This run uses the ASAP7 PDK with modified .lib files. The gates' delay, capacitance and power values were changed, so the results differ from those of the original ASAP7. The other PDK files (.lef, .gds, wire RC) are unchanged.

$ cat src/rtl/serial_pkg.sv
// Shared types and constants for the serial transmitter: FSM state encoding,
// framing bit levels, default line parameters and a width helper.
package serial_pkg;

   typedef enum logic [1:0] {
      S_IDLE  = 2'd0,
      S_START = 2'd1,
      S_DATA  = 2'd2,
      S_STOP  = 2'd3
   } state_t;

   localparam logic START_BIT = 1'b0;
   localparam logic STOP_BIT  = 1'b1;

   localparam int DEFAULT_DIVISOR    = 10000;
   localparam int DEFAULT_DATA_WIDTH = 8;

   // Never returns 0 so degenerate parameters still give a legal vector width.
   function automatic int safe_clog2(input int n);
      return (n > 1) ? $clog2(n) : 1;
   endfunction

endpackage

$ cat src/rtl/serial_tx_fifo.sv
// Synchronous single-clock byte buffer with registered full/empty flags;
// zero-latency read of the head entry, pushes ignored when full, pops ignored when empty.
module serial_tx_fifo
   import serial_pkg::*;
#(
   parameter int DATA_WIDTH = DEFAULT_DATA_WIDTH,
   parameter int DEPTH      = 4
)(
   input  logic                  clk_in,
   input  logic                  rst_in,
   input  logic                  i_push,
   input  logic [DATA_WIDTH-1:0] i_push_dat,
   input  logic                  i_pop,
   output logic [DATA_WIDTH-1:0] o_pop_dat,
   output logic                  o_full,
   output logic                  o_empty
);

   localparam int AW = safe_clog2(DEPTH);
   localparam int PW = AW + 1;

   logic [DATA_WIDTH-1:0] r_mem [DEPTH];
   logic [PW-1:0]         r_wr_ptr;
   logic [PW-1:0]         r_rd_ptr;
   logic                  r_full;
   logic                  r_empty;

   logic [PW-1:0]         w_wr_nxt;
   logic [PW-1:0]         w_rd_nxt;
   logic                  w_push_ok;
   logic                  w_pop_ok;

   assign w_push_ok = i_push && !r_full;
   assign w_pop_ok  = i_pop && !r_empty;
   assign w_wr_nxt  = r_wr_ptr + PW'(w_push_ok);
   assign w_rd_nxt  = r_rd_ptr + PW'(w_pop_ok);

   // Flags are computed from the next pointers so they stay registered yet current.
   always_ff @(posedge clk_in) begin
      if (rst_in) begin
         r_wr_ptr <= '0;
         r_rd_ptr <= '0;
         r_full   <= 1'b0;
         r_empty  <= 1'b1;
      end else begin
         r_wr_ptr <= w_wr_nxt;
         r_rd_ptr <= w_rd_nxt;
         r_full   <= (w_wr_nxt[PW-1] != w_rd_nxt[PW-1]) &&
                     (w_wr_nxt[AW-1:0] == w_rd_nxt[AW-1:0]);
         r_empty  <= (w_wr_nxt == w_rd_nxt);
      end
   end

   always_ff @(posedge clk_in) begin
      if (w_push_ok) begin
         r_mem[r_wr_ptr[AW-1:0]] <= i_push_dat;
      end
   end

   assign o_pop_dat = r_mem[r_rd_ptr[AW-1:0]];
   assign o_full    = r_full;
   assign o_empty   = r_empty;

endmodule

$ cat src/rtl/serial_tx.sv
// Buffered async-serial transmitter (start, DATA_WIDTH bits LSB first, stop); 2 cycles
// from accept into an idle block to start bit; ready_out drops only when the FIFO is full.
module serial_tx
   import serial_pkg::*;
#(
   parameter int DIVISOR    = DEFAULT_DIVISOR,
   parameter int DATA_WIDTH = DEFAULT_DATA_WIDTH,
   parameter int FIFO_DEPTH = 4
)(
   input  logic                  clk_in,
   input  logic                  rst_in,
   input  logic [DATA_WIDTH-1:0] data_in,
   input  logic                  valid_in,
   output logic                  ready_out,
   output logic                  data_out,
   output logic                  busy_out
);

   localparam int CNT_W = safe_clog2(DIVISOR + 1);
   localparam int IDX_W = safe_clog2(DATA_WIDTH);

   localparam logic [CNT_W-1:0] BAUD_MAX = CNT_W'(DIVISOR);
   localparam logic [IDX_W-1:0] IDX_LAST = IDX_W'(DATA_WIDTH - 1);

   state_t                r_state;
   logic [CNT_W-1:0]      r_baud;
   logic [IDX_W-1:0]      r_bit_idx;
   logic [DATA_WIDTH-1:0] r_shift;
   logic                  r_data_out;

   logic                  w_full;
   logic                  w_empty;
   logic                  w_pop;
   logic                  w_baud_end;
   logic                  w_line;
   logic [DATA_WIDTH-1:0] w_pop_dat;

   serial_tx_fifo #(
      .DATA_WIDTH (DATA_WIDTH),
      .DEPTH      (FIFO_DEPTH)
   ) u_fifo (
      .clk_in     (clk_in),
      .rst_in     (rst_in),
      .i_push     (valid_in),
      .i_push_dat (data_in),
      .i_pop      (w_pop),
      .o_pop_dat  (w_pop_dat),
      .o_full     (w_full),
      .o_empty    (w_empty)
   );

   assign w_baud_end = (r_baud == BAUD_MAX);

   // A frame is loaded from idle, or straight out of the stop bit so frames abut.
   assign w_pop = !w_empty &&
                  ((r_state == S_IDLE) || ((r_state == S_STOP) && w_baud_end));

   always_comb begin
      w_line = STOP_BIT;
      case (r_state)
         S_IDLE:  w_line = STOP_BIT;
         S_START: w_line = START_BIT;
         S_DATA:  w_line = r_shift[0];
         S_STOP:  w_line = STOP_BIT;
         default: w_line = STOP_BIT;
      endcase
   end

   always_ff @(posedge clk_in) begin
      if (rst_in) begin
         r_state    <= S_IDLE;
         r_baud     <= '0;
         r_bit_idx  <= '0;
         r_shift    <= '0;
         r_data_out <= 1'b1;
      end else begin
         // The line trails the state by one register stage, keeping every bit the same length.
         r_data_out <= w_line;
         case (r_state)
            S_IDLE: begin
               r_baud    <= '0;
               r_bit_idx <= '0;
               if (!w_empty) begin
                  r_shift <= w_pop_dat;
                  r_state <= S_START;
               end
            end
            S_START: begin
               if (w_baud_end) begin
                  r_baud    <= '0;
                  r_bit_idx <= '0;
                  r_state   <= S_DATA;
               end else begin
                  r_baud <= r_baud + 1'b1;
               end
            end
            S_DATA: begin
               if (w_baud_end) begin
                  r_baud  <= '0;
                  r_shift <= r_shift >> 1;
                  if (r_bit_idx == IDX_LAST) begin
                     r_bit_idx <= '0;
                     r_state   <= S_STOP;
                  end else begin
                     r_bit_idx <= r_bit_idx + 1'b1;
                  end
               end else begin
                  r_baud <= r_baud + 1'b1;
               end
            end
            S_STOP: begin
               if (w_baud_end) begin
                  r_baud <= '0;
                  if (!w_empty) begin
                     r_shift <= w_pop_dat;
                     r_state <= S_START;
                  end else begin
                     r_state <= S_IDLE;
                  end
               end else begin
                  r_baud <= r_baud + 1'b1;
               end
            end
            default: begin
               r_state    <= S_IDLE;
               r_baud     <= '0;
               r_bit_idx  <= '0;
               r_data_out <= 1'b1;
            end
         endcase
      end
   end

   assign ready_out = !w_full;
   assign data_out  = r_data_out;
   assign busy_out  = (r_state != S_IDLE) || !w_empty;

endmodule

$ cat config.mk
export PLATFORM = asap7
export DESIGN_NAME = serial_tx
export DESIGN_NICKNAME = d
export VERILOG_FILES = /design/src/rtl/serial_pkg.sv /design/src/rtl/serial_tx_fifo.sv /design/src/rtl/serial_tx.sv
export SDC_FILE = /design/constraint.sdc
export NUM_CORES = 1
export LEC_CHECK = 0
export BUFFER_PORTS_ARGS = -buffer_cell BUFx2_ASAP7_75t_R
export CORE_MARGIN = 1
export CORE_UTILIZATION = 45
export CORNER = TC
export CTS_CLUSTER_DIAMETER = 25
export DETAILED_ROUTE_END_ITERATION = 7
export SYNTH_ARGS = -nofsm -noshare
export SYNTH_HDL_FRONTEND = slang
export SYNTH_SLANG_ARGS = --single-unit
export TC_NLDM_LIB_FILES = /design/modified/asap7sc7p5t_AO_RVT_TT_nldm_211120.lib /design/modified/asap7sc7p5t_INVBUF_RVT_TT_nldm_220122.lib /design/modified/asap7sc7p5t_OA_RVT_TT_nldm_211120.lib /design/modified/asap7sc7p5t_SIMPLE_RVT_TT_nldm_211120.lib /design/modified/asap7sc7p5t_SEQ_RVT_TT_nldm_220123.lib
$ cat constraint.sdc
# times in ps, capacitances in fF
create_clock -name clk_in -period 503 [get_ports clk_in]
set_clock_uncertainty 15 [all_clocks]
set_input_delay 75.45 -clock clk_in [delete_from_list [all_inputs] [get_ports clk_in]]
set_output_delay 75.45 -clock clk_in [all_outputs]
set_load 2 [all_outputs]
$ cat asap7_excerpts/config.mk
# Excerpt of asap7/config.mk
# The design's config.mk overrides what is set with ?=.
export DONT_USE_CELLS          = *x1p*_ASAP7* *xp*_ASAP7*
export DONT_USE_CELLS          += SDF* ICG*
export IO_PLACER_H             ?= M4
export IO_PLACER_V             ?= M5
export PLACE_DENSITY ?= 0.60
export MIN_ROUTING_LAYER       ?= M2
export MIN_CLK_ROUTING_LAYER   ?= M4
export MAX_ROUTING_LAYER       ?= M7
$ cat asap7_excerpts/tech.lef
# Excerpt of asap7/lef/asap7_tech_1x_201209.lef
LAYER M1
  TYPE ROUTING ;
  DIRECTION VERTICAL ;
  PITCH 0.036 ;
  WIDTH 0.018 ;
END M1
LAYER M2
  TYPE ROUTING ;
  DIRECTION HORIZONTAL ;
  WIDTH 0.018 ;
  PITCH 0.045 0.036 ;
END M2
LAYER M3
  TYPE ROUTING ;
  DIRECTION VERTICAL ;
  PITCH 0.036 ;
  WIDTH 0.018 ;
END M3
LAYER M4
  TYPE ROUTING ;
  DIRECTION HORIZONTAL ;
  PITCH 0.048 ;
  WIDTH 0.024 ;
END M4
LAYER M5
  TYPE ROUTING ;
  DIRECTION VERTICAL ;
  PITCH 0.048 ;
  WIDTH 0.024 ;
END M5
LAYER M6
  TYPE ROUTING ;
  DIRECTION HORIZONTAL ;
  PITCH 0.064 ;
  WIDTH 0.032 ;
END M6
LAYER M7
  TYPE ROUTING ;
  DIRECTION VERTICAL ;
  PITCH 0.064 ;
  WIDTH 0.032 ;
  TYPE ROUTING ;
  DIRECTION VERTICAL ;
END M7
# Excerpt of asap7/lef/asap7sc7p5t_28_R_1x_220121a.lef
SITE asap7sc7p5t
  CLASS CORE ;
  SIZE 0.054 BY 0.270 ;
END asap7sc7p5t
$ cat asap7_excerpts/setRC.tcl
# Excerpt of asap7/setRC.tcl
# kohm/um and fF/um, for estimates until the routed wires are extracted.
set_layer_rc -layer M2 -resistance 4.62311E-02 -capacitance 1.84542E-01
set_layer_rc -layer M3 -resistance 3.63251E-02 -capacitance 1.53955E-01
set_layer_rc -layer M4 -resistance 2.03083E-02 -capacitance 1.89434E-01
set_layer_rc -layer M5 -resistance 1.93005E-02 -capacitance 1.71593E-01
set_layer_rc -layer M6 -resistance 1.18619E-02 -capacitance 1.76146E-01
set_layer_rc -layer M7 -resistance 1.25311E-02 -capacitance 1.47030E-01
set_wire_rc -signal -resistance 3.23151E-02 -capacitance 1.73323E-01
set_wire_rc -clock -resistance 5.13971E-02 -capacitance 1.44549E-01
$ cat asap7_excerpts/modified/cells.lib
/* modified .lib: these are not the original PDK's values */
/* An excerpt, not the whole library; the values are the modified ones that the flow read. Cells:
   for some kinds of gate, the type with the most total area after synthesis of the first run. It
   also covers part of the worst setup path after synthesis of the first run. Delay tables are given
   for some arcs of that path, cut to the rows and columns near its slews and loads. Where several
   tables fit an arc's edges, the slowest sets its delay; tables that set no delay on this path are
   left out. Further tables are examples, with their first few index points only. All files have the
   units and conditions of the first. Everything else is left out. */
/* /design/modified/asap7sc7p5t_AO_RVT_TT_nldm_211120.lib (modified) */
library (asap7sc7p5t_AO_RVT_TT_nldm_211120) {
  delay_model : table_lookup;
  capacitive_load_unit (1,ff);
  leakage_power_unit : "1pW";
  time_unit : "1ps";
  voltage_unit : "1V";
  nom_voltage : 0.7;
  lu_table_template (delay_template_7x7_x1) {
    variable_1 : input_net_transition;
    variable_2 : total_output_net_capacitance;
  }
  power_lut_template (power_template_7x7_x1) {
    variable_1 : input_transition_time;
    variable_2 : total_output_net_capacitance;
  }
  cell (AO21x1_ASAP7_75t_R) {
    area : 0.08748;
    leakage_power () {
      value : 209.906;
    }
    pin (Y) {
      direction : output;
      function : "(A1 * A2) + (B)";
      max_capacitance : 46.08;
      internal_power () {
        related_pin : "B";
        when : "(!A1 * !A2)";
        rise_power (power_template_7x7_x1) {
          index_1 ("5, 10");
          index_2 ("0.72, 1.44");
          values ( \
            "0.12634, 0.131408", \
            "0.12114, 0.125921" \
          );
        }
      }
    }
    pin (A1) {
      direction : input;
      capacitance : 0.411459;
    }
    pin (A2) {
      direction : input;
      capacitance : 0.421815;
    }
    pin (B) {
      direction : input;
      capacitance : 0.422345;
    }
  }
  cell (AO21x2_ASAP7_75t_R) {
    area : 0.10206;
    pin (Y) {
      direction : output;
      function : "(A1 * A2) + (B)";
      max_capacitance : 92.16;
      timing () {
        related_pin : "A2";
        timing_sense : positive_unate;
        timing_type : combinational;
        cell_rise (delay_template_7x7_x1) {
          index_1 ("5, 10, 20");
          index_2 ("2.88, 5.76, 11.52");
          values ( \
            "27.2901, 34.5275, 47.9304", \
            "29.0842, 36.3305, 49.7507", \
            "32.5919, 39.8159, 53.2304" \
          );
        }
      }
    }
    pin (A1) {
      direction : input;
      capacitance : 0.411691;
    }
    pin (A2) {
      direction : input;
      capacitance : 0.423132;
    }
    pin (B) {
      direction : input;
      capacitance : 0.42361;
    }
  }
}
/* /design/modified/asap7sc7p5t_INVBUF_RVT_TT_nldm_220122.lib (modified) */
library (asap7sc7p5t_INVBUF_RVT_TT_nldm_211120) {
  lu_table_template (delay_template_7x7_x1) {
    variable_1 : input_net_transition;
    variable_2 : total_output_net_capacitance;
  }
  cell (BUFx2_ASAP7_75t_R) {
    area : 0.0729;
    leakage_power () {
      value : 144.612;
    }
    pin (Y) {
      direction : output;
      function : "A";
      max_capacitance : 92.16;
    }
    pin (A) {
      direction : input;
      capacitance : 0.598392;
    }
  }
  cell (BUFx6f_ASAP7_75t_R) {
    area : 0.1458;
    pin (Y) {
      direction : output;
      function : "A";
      max_capacitance : 184.32;
      timing () {
        related_pin : "A";
        timing_sense : positive_unate;
        timing_type : combinational;
        cell_rise (delay_template_7x7_x1) {
          index_1 ("20, 40");
          index_2 ("2.88, 5.76, 11.52, 23.04");
          values ( \
            "27.813, 31.2064, 37.1861, 48.3808", \
            "34.8415, 38.3389, 44.3843, 55.6349" \
          );
        }
      }
    }
    pin (A) {
      direction : input;
      capacitance : 1.34721;
    }
  }
  cell (INVx1_ASAP7_75t_R) {
    area : 0.04374;
    leakage_power () {
      value : 70.5991;
    }
    pin (Y) {
      direction : output;
      function : "!A";
      max_capacitance : 46.08;
      timing () {
        related_pin : "A";
        timing_sense : negative_unate;
        timing_type : combinational;
        cell_rise (delay_template_7x7_x1) {
          index_1 ("5, 10, 20");
          index_2 ("0.72, 1.44");
          values ( \
            "8.91022, 12.6952", \
            "11.2222, 14.9845", \
            "14.9552, 19.6965" \
          );
        }
      }
    }
    pin (A) {
      direction : input;
      capacitance : 0.539337;
    }
  }
}
/* /design/modified/asap7sc7p5t_OA_RVT_TT_nldm_211120.lib (modified) */
library (asap7sc7p5t_OA_RVT_TT_nldm_211120) {
  lu_table_template (delay_template_7x7_x1) {
    variable_1 : input_net_transition;
    variable_2 : total_output_net_capacitance;
  }
  cell (OA211x2_ASAP7_75t_R) {
    area : 0.11664;
    leakage_power () {
      value : 313.723;
    }
    pin (Y) {
      direction : output;
      function : "(A1 * B * C) + (A2 * B * C)";
      max_capacitance : 92.16;
    }
    pin (A1) {
      direction : input;
      capacitance : 0.463687;
    }
    pin (A2) {
      direction : input;
      capacitance : 0.491063;
    }
    pin (B) {
      direction : input;
      capacitance : 0.374121;
    }
    pin (C) {
      direction : input;
      capacitance : 0.384231;
    }
  }
  cell (OA21x2_ASAP7_75t_R) {
    area : 0.10206;
    pin (Y) {
      direction : output;
      function : "(A1 * B) + (A2 * B)";
      max_capacitance : 92.16;
      timing () {
        related_pin : "B";
        timing_sense : positive_unate;
        timing_type : combinational;
        when : "(A1 * !A2)";
        cell_rise (delay_template_7x7_x1) {
          index_1 ("20, 40");
          index_2 ("1.44, 2.88, 5.76");
          values ( \
            "25.9894, 29.7696, 36.3424", \
            "30.1741, 34.0002, 40.6306" \
          );
        }
      }
    }
    pin (A1) {
      direction : input;
      capacitance : 0.52695;
    }
    pin (A2) {
      direction : input;
      capacitance : 0.555646;
    }
    pin (B) {
      direction : input;
      capacitance : 0.544021;
    }
  }
}
/* /design/modified/asap7sc7p5t_SIMPLE_RVT_TT_nldm_211120.lib (modified) */
library (asap7sc7p5t_SIMPLE_RVT_TT_nldm_211120) {
  lu_table_template (delay_template_7x7_x1) {
    variable_1 : input_net_transition;
    variable_2 : total_output_net_capacitance;
  }
  power_lut_template (power_template_7x7_x1) {
    variable_1 : input_transition_time;
    variable_2 : total_output_net_capacitance;
  }
  cell (AND3x1_ASAP7_75t_R) {
    area : 0.08748;
    leakage_power () {
      value : 231.748;
    }
    pin (Y) {
      direction : output;
      function : "(A * B * C)";
      max_capacitance : 46.08;
    }
    pin (A) {
      direction : input;
      capacitance : 0.483599;
    }
    pin (B) {
      direction : input;
      capacitance : 0.453472;
    }
    pin (C) {
      direction : input;
      capacitance : 0.452878;
    }
  }
  cell (AND4x1_ASAP7_75t_R) {
    area : 0.10206;
    pin (Y) {
      direction : output;
      function : "(A * B * C * D)";
      max_capacitance : 46.08;
      timing () {
        related_pin : "A";
        timing_sense : positive_unate;
        timing_type : combinational;
        cell_rise (delay_template_7x7_x1) {
          index_1 ("20, 40, 80");
          index_2 ("0.72, 1.44, 2.88");
          values ( \
            "49.478, 56.2564, 67.7002", \
            "57.9666, 64.8481, 76.3005", \
            "69.7654, 76.6825, 88.3922" \
          );
        }
      }
    }
    pin (A) {
      direction : input;
      capacitance : 0.487588;
    }
    pin (B) {
      direction : input;
      capacitance : 0.453067;
    }
    pin (C) {
      direction : input;
      capacitance : 0.450429;
    }
    pin (D) {
      direction : input;
      capacitance : 0.465579;
    }
  }
  cell (MAJx2_ASAP7_75t_R) {
    area : 0.13122;
    leakage_power () {
      value : 277.264;
    }
    pin (Y) {
      direction : output;
      function : "(A * B) + (A * C) + (B * C)";
      max_capacitance : 92.16;
      timing () {
        related_pin : "A";
        timing_sense : positive_unate;
        timing_type : combinational;
        cell_rise (delay_template_7x7_x1) {
          index_1 ("5, 10");
          index_2 ("1.44, 2.88");
          values ( \
            "20.28, 23.8787", \
            "21.6605, 25.252" \
          );
        }
      }
    }
    pin (A) {
      direction : input;
      capacitance : 0.663356;
    }
    pin (B) {
      direction : input;
      capacitance : 1.25176;
    }
    pin (C) {
      direction : input;
      capacitance : 1.0645;
    }
  }
  cell (NAND2x1_ASAP7_75t_R) {
    area : 0.08748;
    leakage_power () {
      value : 166.049;
    }
    pin (Y) {
      direction : output;
      function : "(!A) + (!B)";
      max_capacitance : 46.08;
      timing () {
        related_pin : "A";
        timing_sense : negative_unate;
        timing_type : combinational;
        cell_rise (delay_template_7x7_x1) {
          index_1 ("5, 10, 20");
          index_2 ("0.72, 1.44");
          values ( \
            "14.0091, 18.0108", \
            "16.3249, 20.4579", \
            "21.2634, 25.3186" \
          );
        }
      }
    }
    pin (A) {
      direction : input;
      capacitance : 0.802048;
    }
    pin (B) {
      direction : input;
      capacitance : 0.802168;
    }
  }
  cell (NOR2x1_ASAP7_75t_R) {
    area : 0.08748;
    leakage_power () {
      value : 120.632;
    }
    pin (Y) {
      direction : output;
      function : "(!A * !B)";
      max_capacitance : 46.08;
      timing () {
        related_pin : "A";
        timing_sense : negative_unate;
        timing_type : combinational;
        cell_rise (delay_template_7x7_x1) {
          index_1 ("5, 10, 20");
          index_2 ("0.72, 1.44, 2.88");
          values ( \
            "15.4786, 20.1577, 29.3757", \
            "17.9862, 22.7023, 31.9682", \
            "21.9677, 27.2155, 36.5311" \
          );
        }
      }
      internal_power () {
        related_pin : "B";
        rise_power (power_template_7x7_x1) {
          index_1 ("5, 10");
          index_2 ("0.72, 1.44");
          values ( \
            "0.289663, 0.29534", \
            "0.280479, 0.289215" \
          );
        }
      }
    }
    pin (A) {
      direction : input;
      capacitance : 0.761034;
    }
    pin (B) {
      direction : input;
      capacitance : 0.773057;
    }
  }
  cell (OR3x1_ASAP7_75t_R) {
    area : 0.08748;
    leakage_power () {
      value : 136.325;
    }
    pin (Y) {
      direction : output;
      function : "(A) + (B) + (C)";
      max_capacitance : 46.08;
      timing () {
        related_pin : "A";
        timing_sense : positive_unate;
        timing_type : combinational;
        cell_rise (delay_template_7x7_x1) {
          index_1 ("5, 10, 20");
          index_2 ("0.72, 1.44");
          values ( \
            "12.3734, 15.2195", \
            "13.9318, 16.7725", \
            "16.6055, 19.4531" \
          );
        }
      }
    }
    pin (A) {
      direction : input;
      capacitance : 0.485037;
    }
    pin (B) {
      direction : input;
      capacitance : 0.453511;
    }
    pin (C) {
      direction : input;
      capacitance : 0.453745;
    }
  }
  cell (XNOR2x2_ASAP7_75t_R) {
    area : 0.16038;
    leakage_power () {
      value : 328.786;
    }
    pin (Y) {
      direction : output;
      function : "(A * B) + (!A * !B)";
      max_capacitance : 92.16;
      timing () {
        related_pin : "A";
        timing_sense : positive_unate;
        timing_type : combinational;
        when : "B";
        cell_rise (delay_template_7x7_x1) {
          index_1 ("5, 10, 20");
          index_2 ("1.44, 2.88, 5.76");
          values ( \
            "21.4503, 25.0704, 31.2872", \
            "22.5813, 26.2009, 32.4189", \
            "24.7835, 28.391, 34.5859" \
          );
        }
      }
    }
    pin (A) {
      direction : input;
      capacitance : 0.768397;
    }
    pin (B) {
      direction : input;
      capacitance : 0.742875;
    }
  }
}
/* /design/modified/asap7sc7p5t_SEQ_RVT_TT_nldm_220123.lib (modified) */
library (asap7sc7p5t_SEQ_RVT_TT_nldm_220123) {
  lu_table_template (delay_template_7x7) {
    variable_1 : input_net_transition;
    variable_2 : total_output_net_capacitance;
  }
  power_lut_template (passive_power_template_7x1) {
    variable_1 : input_transition_time;
  }
  cell (DFFHQNx1_ASAP7_75t_R) {
    area : 0.2916;
    leakage_power () {
      value : 512.314;
    }
    pin (QN) {
      direction : output;
      function : "IQN";
      max_capacitance : 46.08;
      timing () {
        related_pin : "CLK";
        timing_sense : non_unate;
        timing_type : rising_edge;
        cell_rise (delay_template_7x7) {
          index_1 ("5, 10");
          index_2 ("2.88, 5.76");
          values ( \
            "69.2461, 84.6829", \
            "71.2562, 86.691" \
          );
        }
      }
    }
    pin (CLK) {
      direction : input;
      capacitance : 0.370294;
      internal_power () {
        when : "(!D * !QN)";
        fall_power (passive_power_template_7x1) {
          index_1 ("5, 10");
          values ( \
            "0.482023, 0.47914" \
          );
        }
      }
    }
    pin (D) {
      direction : input;
      capacitance : 0.435881;
    }
    ff (IQN,IQNN) {
      clocked_on : "CLK";
      next_state : "!D";
    }
  }
}
(results with the modified .lib)
* Use of the excerpt's cells after synthesis of the first run
** Instances and area
- DFFHQNx1 :: count 68, area of all instances 19.829 um^2
- NOR2x1 :: count 46, area of all instances 4.024 um^2
- AO21x1 :: count 40, area of all instances 3.499 um^2
- BUFx2 :: count 47, area of all instances 3.426 um^2
- OA211x2 :: count 25, area of all instances 2.916 um^2
- NAND2x1 :: count 31, area of all instances 2.712 um^2
- OA21x2 :: count 19, area of all instances 1.939 um^2
- AND3x1 :: count 20, area of all instances 1.750 um^2
- INVx1 :: count 36, area of all instances 1.575 um^2
- OR3x1 :: count 16, area of all instances 1.400 um^2
- AND4x1 :: count 10, area of all instances 1.021 um^2
- XNOR2x2 :: count 6, area of all instances 0.962 um^2
- BUFx6f :: count 1, area of all instances 0.146 um^2
- MAJx2 :: count 1, area of all instances 0.131 um^2
- AO21x2 :: count 1, area of all instances 0.102 um^2
- types not in the excerpt (16) :: count 46, area of all instances 5.365 um^2
- total :: count 413, area of all instances 50.797 um^2

* Worst setup path after synthesis of the first run, arc by arc
Ideal clock, no wire load.
** Launch
- Path kind :: reg2reg
- Launch clock arrival :: 0.0 ps
** Arcs
- DFFHQNx1 :: arc CLK -> QN, transitions rise -> rise, input slew 0.0 ps, load capacitance 3.51 fF, arc delay 70.6 ps
- AND4x1 :: arc A -> Y, transitions rise -> rise, input slew 49.1 ps, load capacitance 0.77 fF, arc delay 61.1 ps
- AND5x2 :: arc E -> Y, transitions rise -> rise, input slew 25.9 ps, load capacitance 4.73 fF, arc delay 84.1 ps
- AND2x2 :: arc A -> Y, transitions rise -> rise, input slew 50.9 ps, load capacitance 3.30 fF, arc delay 54.4 ps
- OA21x2 :: arc B -> Y, transitions rise -> rise, input slew 35.2 ps, load capacitance 0.42 fF, arc delay 26.5 ps
- AO21x2 :: arc A2 -> Y, transitions rise -> rise, input slew 9.4 ps, load capacitance 3.60 fF, arc delay 30.7 ps
- BUFx6f :: arc A -> Y, transitions rise -> rise, input slew 24.5 ps, load capacitance 6.93 fF, arc delay 34.0 ps
- OA211x2 :: arc B -> Y, transitions rise -> rise, input slew 20.8 ps, load capacitance 0.55 fF, arc delay 29.1 ps
- OA21x2 :: arc A2 -> Y, transitions rise -> rise, input slew 11.7 ps, load capacitance 0.44 fF, arc delay 20.5 ps
** At the end point
- Data arrival time :: 410.9 ps
- Data required time :: 467.0 ps
- Path slack :: 56.1 ps

(results with the modified .lib)
==> qor.yml, run 1 <==
global_routing:
  grtUsagem3_pct: 12.1
  grt_pass1_vias: 2904
  m2_usage_pct: 14.5
  gr-usage-all-layers_pct: 6.26
  grt_max_degree: 21
  busiest_layer: "M2"
  grt_first_pass_wirelength_mm: 1.30
  use_m4_pct: 1.68
  grt.overflow.total: 0
synth:
  avgSynthCellArea_um2: 0.123
  synth.net_count: 424
  synth_top_area_cell: "DFFHQNx1"
  seq_area_frac_synth_pct: 39.0
  synth-main-ff-cell: "DFFHQNx1"
  yosysWarningCount: 1
  synth.most_common_cell: "DFFHQNx1"
  synth_compound_area_share_pct: 19.2
  synth-simple-area-share_pct: 27.5
  syn_area_um2: 50.8
  synth_fa_ha_area_share_pct: 0.258
  synth_xor_area_share_pct: 3.47
  synthCells: 413
  synth_comb_area_leader: "simple AND/OR/NAND/NOR gates"
  synth-seq-cells: 68
  synth_commonest_cells: "DFFHQNx1 (68), BUFx2 (47), NOR2x1 (46)"
  synth.area.top_cells: "DFFHQNx1 (39%), NOR2x1 (7.9%), AO21x1 (6.9%)"
  synth_largest_type_area_fraction_pct: 39.0
  synth_cell_type_count: 31
  async_flop_share_pct: 0
worst_setup_path:
  path_class: "reg -> reg"
  startpoint_type: "flop"
  endpoint_kind: "flop"
  cp.arrival_ps: 538
  critPathMaxFanout: 8
  crit_required_ps: 563
cts:
  numClockSinks: 68
  insertion_delay_ps: 95
  tritoncts: "done"
  numCtsBuffers: 9
  cts_root_buf: "BUFx2"
  clk_path_buf_depth: 2
  h-tree-depth: 3
  post-cts-setup-buffer-count: 0
  path_clk_slew_ps: 48
die:
  die_x_um: 12.6
  die_y_um: 12.6
  core_area_um2: 111
  rows: 39
  start_util_pct: 45.6
  dieArea_um2: 159
  pin_count: 14
pwr:
  leakage_nw: 84.4
  power_frac_comb_pct: 41.3
  max-vdd-ir-drop_uv: 3610
  powerDensity_nw_per_um2: 10300
  p_sw_share_pct: 28.7
  power_frac_seq_pct: 40.4
  internal_power_mw: 0.388
  p_clk_share_pct: 18.3
  net-switching-power_mw: 0.157
routing:
  drc: 0
  first_pass_iters: 3
  wirelength_um: 800
  num_vias: 3249
  viasPerCell: 6.66
  drt-wirelength-per-cell_um: 1.64
  drtIter0Drc: 70
  ant_nets: 0
sta:
  min_period_ps: 477
  tightest_slew_ps: 213
  setup_tns_ps: 0
  slew_headroom_pct: 33.6
  fmax_ghz: 2.10
  setup_viol: 0
  hold_viol: 0
  period_share_pct: 94.9
  setup_ws_ps: 25.8
  drv_slew: 0
  rsz0062_at_grt: "no"
place:
  post-place-ws_ps: 41.6
  placement.io_buffers: 13
  gp_congestion: 0.546
  dp.final_hpwl_um: 528
layout:
  syn_to_final_growth_pct: 4.65
  regArea_um2: 19.8
  multi_input_area_um2: 25.6
  nFillCells: 591
  antenna_cells: 0
  final_layout_size_suffix_gt1_share_pct: 30.7
  nets: 416
status:
  status: "completed"
job:
  cap_viol_max_count: 0
min_path:
  hold_class: "in -> reg"
[placed cells by master (no fill, tap or decap), types with 2 or more instances in the layout]
cell type	netlist	routed
OAI21x1	2	2
AOI21x1	3	3
BUFx2	47	31
NAND2x1	31	31
OR2x2	6	6
DFFHQNx1	68	68
AND4x1	10	10
BUFx3	1	8
OR5x1	3	3
AND2x2	13	13
INVx1	36	37
INVx2	2	2
OR3x1	16	16
AND5x1	2	2
OA21x2	19	19
XNOR2x2	6	6
AO21x1	40	40
NAND3x1	2	2
NOR2x1	46	46
XOR2x2	5	5
OA211x2	25	25
AND3x1	20	20
INVx3	0	3
AOI22x1	2	2
[power groups by stage]
| stage | clock network (mW) | registers, mW | logic, mW |
|---|---|---|---|
| floorplan | 0 | 0.224 | 0.241 |
| global placement | 0 | 0.227 | 0.223 |
| detailed placement | 0 | 0.227 | 0.224 |
| CTS | 0.102 | 0.220 | 0.226 |
| global route | 0.107 | 0.223 | 0.236 |
| finish | 0.0999 | 0.220 | 0.225 |
[flip-flops by register name (all words and copies together) (netlist names)]
register and cells:
u_fifo.r_wr_ptr 3, u_fifo.o_empty 1, r_bit_idx 3, r_baud 14, u_fifo.o_full 1, r_state 2, r_shift 8, u_fifo.r_mem 32
data_out 1, u_fifo.r_rd_ptr 3
[final timing paths]
| path | from | to | slack [ps] | cells after the start |
|---|---|---|---|---|
| hold reg to reg | u_fifo.r_wr_ptr[2] | u_fifo.r_wr_ptr[2] | 69 | 2 |
| setup / recovery | r_baud[0] | u_fifo.o_full | 26 | 7 |
| hold / removal | data_in[0] | u_fifo.r_mem[1][0] | 16 | 3 |
| setup reg to reg | r_baud[0] | u_fifo.o_full | 26 | 7 |
[what timing repair did]
item,CTS,global route
hold buffers,9,0
endpoints found under the hold margin,37,0
resized for setup,0,0
[critical path: stages (launching register included)]
cell      delay [ps]
DFFHQNx1          88
AND4x1            64
AND5x2            89
AND4x1            67
NOR2x1            22
AND4x1            34
NAND2x1           21
AND4x2            60
[per-layer routing]
| metal | vias to the layer above | part of all wire, % | wire length [um] |
|---|---|---|---|
| M1 | 1343 | - | - |
| M2 | 1754 | 44 | 354 |
| M3 | 121 | 47 | 376 |
| M4 | 31 | 5.6 | 45 |
| M5 | 0 | 3.0 | 24 |
| M6 | 0 | 0 | 0 |
| M7 | - | 0 | 0 |
[area by class of cell]
type                            instances  share of cell area (%)
Tap cell                               78                    4.28
Sequential cell                        68                    37.3
Inverter                               38                    3.18
Timing Repair Buffer                   30                    4.33
Clock inverter                          5                   0.658
Multi-Input combinational cell        258                    48.2
Clock buffer                           11                    2.06
[through the flow]
stage,hold slack [ps],cell area [um2],std cells,util [%],power [mW]
2_1_floorplan,60.3,50.8,413,-,0.465
4_1_cts,11.0,53.2,488,47.7,0.548
5_1_grt,6.05,53.2,488,47.7,0.566
6_report,15.5,53.2,488,47.7,0.545
3_3_place_gp,68.8,51.1,463,45.8,0.449
3_5_place_dp,70.2,51.1,463,45.8,0.450
[kinds of logic (layout without fill, tap and decap cells)]
kind of cell / Yosys count / count (layout)
flops: 68 / 68
simple gates: 152 / 152
compound gates: 94 / 94
xor+xnor: 11 / 11
buf+inv: 87 / 84
fa+ha+maj: 1 / 1
(Power assumes the default switching activity.)
==> run 2, diff against run 1 <==
--- a/config.mk
+++ b/config.mk
@@ -11,6 +11,7 @@
 export CORNER = TC
 export CTS_CLUSTER_DIAMETER = 25
 export DETAILED_ROUTE_END_ITERATION = 7
+export SETUP_SLACK_MARGIN = 40.0
 export SYNTH_ARGS = -nofsm -noshare
 export SYNTH_HDL_FRONTEND = slang
 export SYNTH_SLANG_ARGS = --single-unit
(results with the modified .lib)
==> run 2 against run 1 <==
Net effect: hold slack got worse by 0.31 ps; via count about the same; core utilization is 0.64 points higher; global-route usage barely moved; maximum frequency increased by 4.8%; first-iteration DRC count up 8.6%; sequential power about the same; final area rose by 1.3%.
==> qor.yml, run 2 (synthesized netlist as in run 1, its figures left out) <==
worst_setup_path:
  cp.arrival_ps: 515  # was 538 ps
  startpoint: "r_baud[5]"  # was r_baud[0]
  startpoint_type: "flop"  # unchanged
  endpoint_kind: "flop"  # unchanged
  crit_required_ps: 563  # about the same
  path_class: "reg -> reg"  # unchanged
  rrSetupSlack_ps: 48  # was 26 ps
  r2r-start: "r_baud[5]"  # was r_baud[0]
  critPathMaxFanout: 8  # unchanged
routing:
  first_pass_iters: 3  # unchanged
  ant_nets: 0  # unchanged
  num_vias: 3246  # was 3,249
  drc: 0  # unchanged
  wirelength_um: 808  # was 800 um
  viasPerCell: 6.60  # was 6.66
  drt-wirelength-per-cell_um: 1.64  # about the same
  drtIter0Drc: 76  # was 70
layout:
  final_area_um2: 53.9  # was 53.2 um2
  largest_reg_flops: 32  # unchanged
  multi_input_area_um2: 26.0  # was 25.6 um2
  final_util_pct: 48.3  # was 47.7%
  final_layout_size_suffix_gt1_share_pct: 32.1  # was 30.7%
  nets: 420  # was 416
  syn_to_final_growth_pct: 6.06  # was 4.65%
  layout_commonest_cell: "DFFHQNx1"  # unchanged
  nFillCells: 588  # was 591
  regArea_um2: 19.8  # unchanged
  layout_common_cells: "DFFHQNx1 (68), NOR2x1 (46), AO21x1 (40), INVx1 (37), BUFx2 (31)"  # was DFFHQNx1 (68), NOR2x1 (46), AO21x1 (40), INVx1 (37)
  antenna_cells: 0  # unchanged
  final_cells: 492  # was 488
sta:
  setup_viol: 0  # unchanged
  min_period_ps: 455  # was 477 ps
  tightest_slew_ps: 212  # was 213 ps
  slew_headroom_pct: 33.9  # was 33.6%
  hold_viol: 0  # unchanged
  setup_ws_ps: 47.6  # was 25.8 ps
  whs_ps: 15.2  # was 15.5 ps
  rsz0062_at_grt: "no"  # unchanged
  period_share_pct: 90.5  # was 94.9%
  drv_slew: 0  # unchanged
  fmax_ghz: 2.20  # was 2.10 GHz
  setup_tns_ps: 0  # unchanged
place:
  placed_area_um2: 51.1  # unchanged
  gp_congestion: 0.546  # unchanged
  post-place-ws_ps: 41.6  # unchanged
  placement.io_buffers: 13  # unchanged
  dpl.cell_count: 463  # unchanged
  dp.final_hpwl_um: 528  # unchanged
global_routing:
  grt_pass1_vias: 2923  # was 2,904
  gr-usage-all-layers_pct: 6.31  # was 6.26%
  grt_first_pass_wirelength_mm: 1.31  # was 1.30 mm
  grt_max_degree: 21  # unchanged
  grt.overflow.total: 0  # unchanged
die:
  core_area_um2: 111  # unchanged
  die_x_um: 12.6  # unchanged
  dieArea_um2: 159  # unchanged
  start_util_pct: 45.6  # unchanged
  pin_count: 14  # unchanged
  rows: 39  # unchanged
  die_y_um: 12.6  # unchanged
pwr:
  total_power_mw: 0.548  # was 0.545 mW
  max-vdd-ir-drop_uv: 3610  # about the same
  powerDensity_nw_per_um2: 10200  # was 10,300 nW/um2
  leakage_nw: 85.7  # was 84.4 nW
  power_frac_seq_pct: 40.2  # was 40.4%
  power_frac_comb_pct: 41.5  # was 41.3%
  internal_power_mw: 0.390  # was 0.388 mW
  p_sw_share_pct: 28.8  # was 28.7%
  net-switching-power_mw: 0.158  # was 0.157 mW
  p_clk_share_pct: 18.3  # about the same
cts:
  numCtsBuffers: 9  # unchanged
  numClockSinks: 68  # unchanged
  insertion_delay_ps: 96  # was 95 ps
  clk_path_buf_depth: 2  # unchanged
  cts_root_buf: "BUFx2"  # unchanged
  path_clk_slew_ps: 48  # about the same
  h-tree-depth: 3  # unchanged
  tritoncts: "done"  # unchanged
job:
  cap_viol_max_count: 0  # unchanged
min_path:
  worstHoldStart: "data_in[0]"  # unchanged
  hold_class: "in -> reg"  # unchanged
status:
  status: "completed"  # unchanged
## run 2: worst max-delay path, cell delays in order, from the launching register on
cell      delay [ps]
DFFHQNx1          74
AND4x1            57
AND5x2            85
AND4x1            68
NOR2x1            21
AND4x1            34
NAND2x1           21
AND4x2            60
## run 2: layout make-up
type	count	share of cell area, %
Tap cell	78	4.22
Multi-Input combinational cell	258	48.2
Inverter	38	3.14
Clock inverter	5	0.650
Clock buffer	11	2.03
Sequential cell	68	36.8
Timing Repair Buffer	34	4.93
## run 2: power groups by stage
stage / logic [mW] / clock network (mW) / registers (mW)
after floorplan: 0.241 / 0 / 0.224
after global placement: 0.223 / 0 / 0.227
after detailed placement: 0.224 / 0 / 0.227
after CTS: 0.227 / 0.102 / 0.220
after global routing: 0.238 / 0.107 / 0.223
final: 0.227 / 0.0999 / 0.220
## run 2: path summary, 6_finish.rpt
kind	endpoint	depth (start not counted)
setup / recovery	u_fifo.o_full	7
setup reg to reg	u_fifo.o_full	7
hold reg to reg	u_fifo.r_wr_ptr[2]	2
hold / removal	u_fifo.r_mem[1][0]	3
## run 2: what timing repair did
| action | CTS | global route |
|---|---|---|
| setup buffers | 4 | 0 |
| hold buffers | 9 | 0 |
| hold endpoints to repair | 37 | 0 |
| endpoints found under the setup margin | 1 | 9 |
| resized for setup | 1 | 2 |
| pin swaps | 0 | 1 |
## run 2: per-layer routing
layer	vias up	wire length (um)	track usage, %
M1	1350	-	-
M2	1753	358	14.5
M3	115	382	12.3
M4	28	44	1.68
M5	0	23	2.37
M6	0	0	0
M7	-	0	0
==> run 3, diff against run 2 <==
--- a/config.mk
+++ b/config.mk
@@ -11,6 +11,7 @@
 export CORNER = TC
 export CTS_CLUSTER_DIAMETER = 25
 export DETAILED_ROUTE_END_ITERATION = 7
+export PLACE_DENSITY_LB_ADDON = 0.2
 export SETUP_SLACK_MARGIN = 40.0
 export SYNTH_ARGS = -nofsm -noshare
 export SYNTH_HDL_FRONTEND = slang
(results with the modified .lib)
==> run 3 against run 2 <==
Net effect: hold slack better by 2.2 ps; die area unchanged; via count down 1.7%.
==> qor.yml, run 3 (synthesized netlist as in run 1, its figures left out) <==
routing:
  num_vias: 3192  # was 3,246
  ant_nets: 0  # unchanged
  dr_wl_m3_um: 375  # was 382 um
  drc: 0  # unchanged
  wirelength_um: 817  # was 808 um
  drt-wirelength-per-cell_um: 1.67  # was 1.64 um
  wl_m2_um: 381  # was 358 um
  wl_m4_um: 35  # was 44 um
  first_pass_iters: 2  # was 3
  drtIter0Drc: 65  # was 76
  viasPerCell: 6.51  # was 6.60
cts:
  numClockSinks: 68  # unchanged
  clk_path_buf_depth: 2  # unchanged
  h-tree-depth: 3  # unchanged
  numCtsBuffers: 9  # unchanged
  path_clk_slew_ps: 41  # was 48 ps
  tritoncts: "done"  # unchanged
  insertion_delay_ps: 94  # was 96 ps
  cts_root_buf: "BUFx2"  # unchanged
place:
  placement.io_buffers: 13  # unchanged
  post-place-ws_ps: 43.2  # was 41.6 ps
  dp.final_hpwl_um: 531  # was 528 um
  gp_congestion: 0.547  # was 0.546
layout:
  nFillCells: 594  # was 588
  layout_commonest_cell: "DFFHQNx1"  # unchanged
  antenna_cells: 0  # unchanged
  largest_reg_flops: 32  # unchanged
  syn_to_final_growth_pct: 5.31  # was 6.06%
  nets: 419  # was 420
  layout_common_cells: "DFFHQNx1 (68), NOR2x1 (46), AO21x1 (40), INVx1 (39), BUFx2 (31)"  # was DFFHQNx1 (68), NOR2x1 (46), AO21x1 (40), INVx1 (37), BUFx2 (31)
  final_layout_size_suffix_gt1_share_pct: 31.3  # was 32.1%
worst_setup_path:
  critPathMaxFanout: 8  # unchanged
  cp_cell_sequence: "AND4x1, AND5x2, AND4x1, NOR2x1, AND4x1, NAND2x1, AND4x2"  # unchanged
  cpMaxStageDelayCell: "AND5x2"  # unchanged
  endpoint_kind: "flop"  # unchanged
  r2r-end: "u_fifo.o_full"  # unchanged
  rrSetupSlack_ps: 51  # was 48 ps
  critical_path.top_delay_family: "simple AND/OR/NAND/NOR gates"  # unchanged
  cp.arrival_ps: 511  # was 515 ps
  r2r_cells: 7  # unchanged
  startpoint_type: "flop"  # unchanged
  cp_common_cell: "AND4x1"  # unchanged
  path_buf_inv: 0  # unchanged
  r2r-start: "r_baud[6]"  # was r_baud[5]
  slowest_delay_ps: 84  # was 85 ps
  path_class: "reg -> reg"  # unchanged
  crit_required_ps: 562  # was 563 ps
global_routing:
  grt_max_degree: 23  # was 21
  grt_pass1_vias: 2880  # was 2,923
  grt_first_pass_wirelength_mm: 1.34  # was 1.31 mm
  grt.overflow.total: 0  # unchanged
  gr-usage-all-layers_pct: 6.46  # was 6.31%
sta:
  min_period_ps: 452  # was 455 ps
  rsz0062_at_grt: "no"  # unchanged
  period_share_pct: 89.9  # was 90.5%
  slew_headroom_pct: 35.3  # was 33.9%
  setup_viol: 0  # unchanged
  tightest_slew_ps: 207  # was 212 ps
  fmax_ghz: 2.21  # was 2.20 GHz
  hold_viol: 0  # unchanged
  setup_tns_ps: 0  # unchanged
  setup_ws_ps: 51.0  # was 47.6 ps
  drv_slew: 0  # unchanged
pwr:
  max-vdd-ir-drop_uv: 3340  # was 3610 uV
  leakage_nw: 85.0  # was 85.7 nW
  powerDensity_nw_per_um2: 9910  # was 10,200 nW/um2
die:
  start_util_pct: 45.6  # unchanged
  core_area_um2: 111  # unchanged
  pin_count: 14  # unchanged
  rows: 39  # unchanged
  dieArea_um2: 159  # unchanged
  die_y_um: 12.6  # unchanged
  die_x_um: 12.6  # unchanged
min_path:
  worstHoldStart: "data_in[3]"  # was data_in[0]
  hold_class: "in -> reg"  # unchanged
  hold_end: "u_fifo.r_mem[1][3]"  # was u_fifo.r_mem[1][0]
  holdPathStages: 3  # unchanged
job:
  cap_viol_max_count: 0  # unchanged
status:
  status: "completed"  # unchanged
==> run 3: layer usage <==
layer | vias to the layer above | GRT usage [%] | part of all wire, %
M7 | - | 0 | 0
M6 | 0 | 0 | 0
M5 | 0 | 2.78 | 2.9
M4 | 22 | 1.92 | 4.3
M3 | 89 | 11.7 | 46
M2 | 1734 | 15.4 | 47
M1 | 1347 | - | -
==> run 3: layout make-up <==
class                   count  area (um2)  area share [%]
repair buffers             33        2.62            4.91
well taps                  78        2.27            4.25
clock inverters             4       0.204           0.382
flip-flops and latches     68        19.8            37.1
multi-input cells         258        26.0            48.6
clock buffers              11       0.889            1.66
inverters                  38        1.69            3.16
==> run 3: what timing repair did <==
action                     in CTS  in global routing
hold buffers                    9                  0
pin swaps                       0                  2
setup buffers                   1                  3
setup endpoints to repair       1                  8
cloned                          0                  0
resized for setup               0                  3
hold endpoints to repair       37                  0
==> run 3: worst max-delay path by stage <==
stage | depth (start not counted) | to | start
after CTS | 7 | u_fifo.o_full | r_baud[5]
final | 7 | u_fifo.o_full | r_baud[6]
after global routing | 7 | u_fifo.o_full | r_baud[6]
after detailed placement | 7 | u_fifo.o_full | r_baud[0]
after global placement | 7 | u_fifo.o_full | r_baud[0]
after floorplan | 8 | r_shift[5] | r_baud[0]
==> run 3: per-stage QoR <==
step / total power, mW / hold slack, ps / instance area [um2] / utilization (%) / instances
after floorplan: 0.465 / 60.3 / 50.8 / - / 413
after global placement: 0.450 / 68.6 / 51.0 / 45.8 / 462
after detailed placement: 0.451 / 68.8 / 51.0 / 45.8 / 462
after global routing: 0.552 / 7.49 / 53.5 / 48.0 / 490
final: 0.530 / 17.4 / 53.5 / 48.0 / 490
after CTS: 0.531 / 11.7 / 52.9 / 47.4 / 487
==> run 3: worst reg2reg max path, stage delays in order, from the launching register on <==
cell      delay, ps
DFFHQNx1         78
AND4x1           58
AND5x2           84
AND4x1           63
NOR2x1           22
AND4x1           33
NAND2x1          20
AND4x2           60
==> run 3: report_power, final <==
group / switching, mW / internal [mW] / total [mW]
Combinational: 0.0762 / 0.150 / 0.226
Clock: 0.0470 / 0.0343 / 0.0813
Sequential: 0.0298 / 0.193 / 0.223
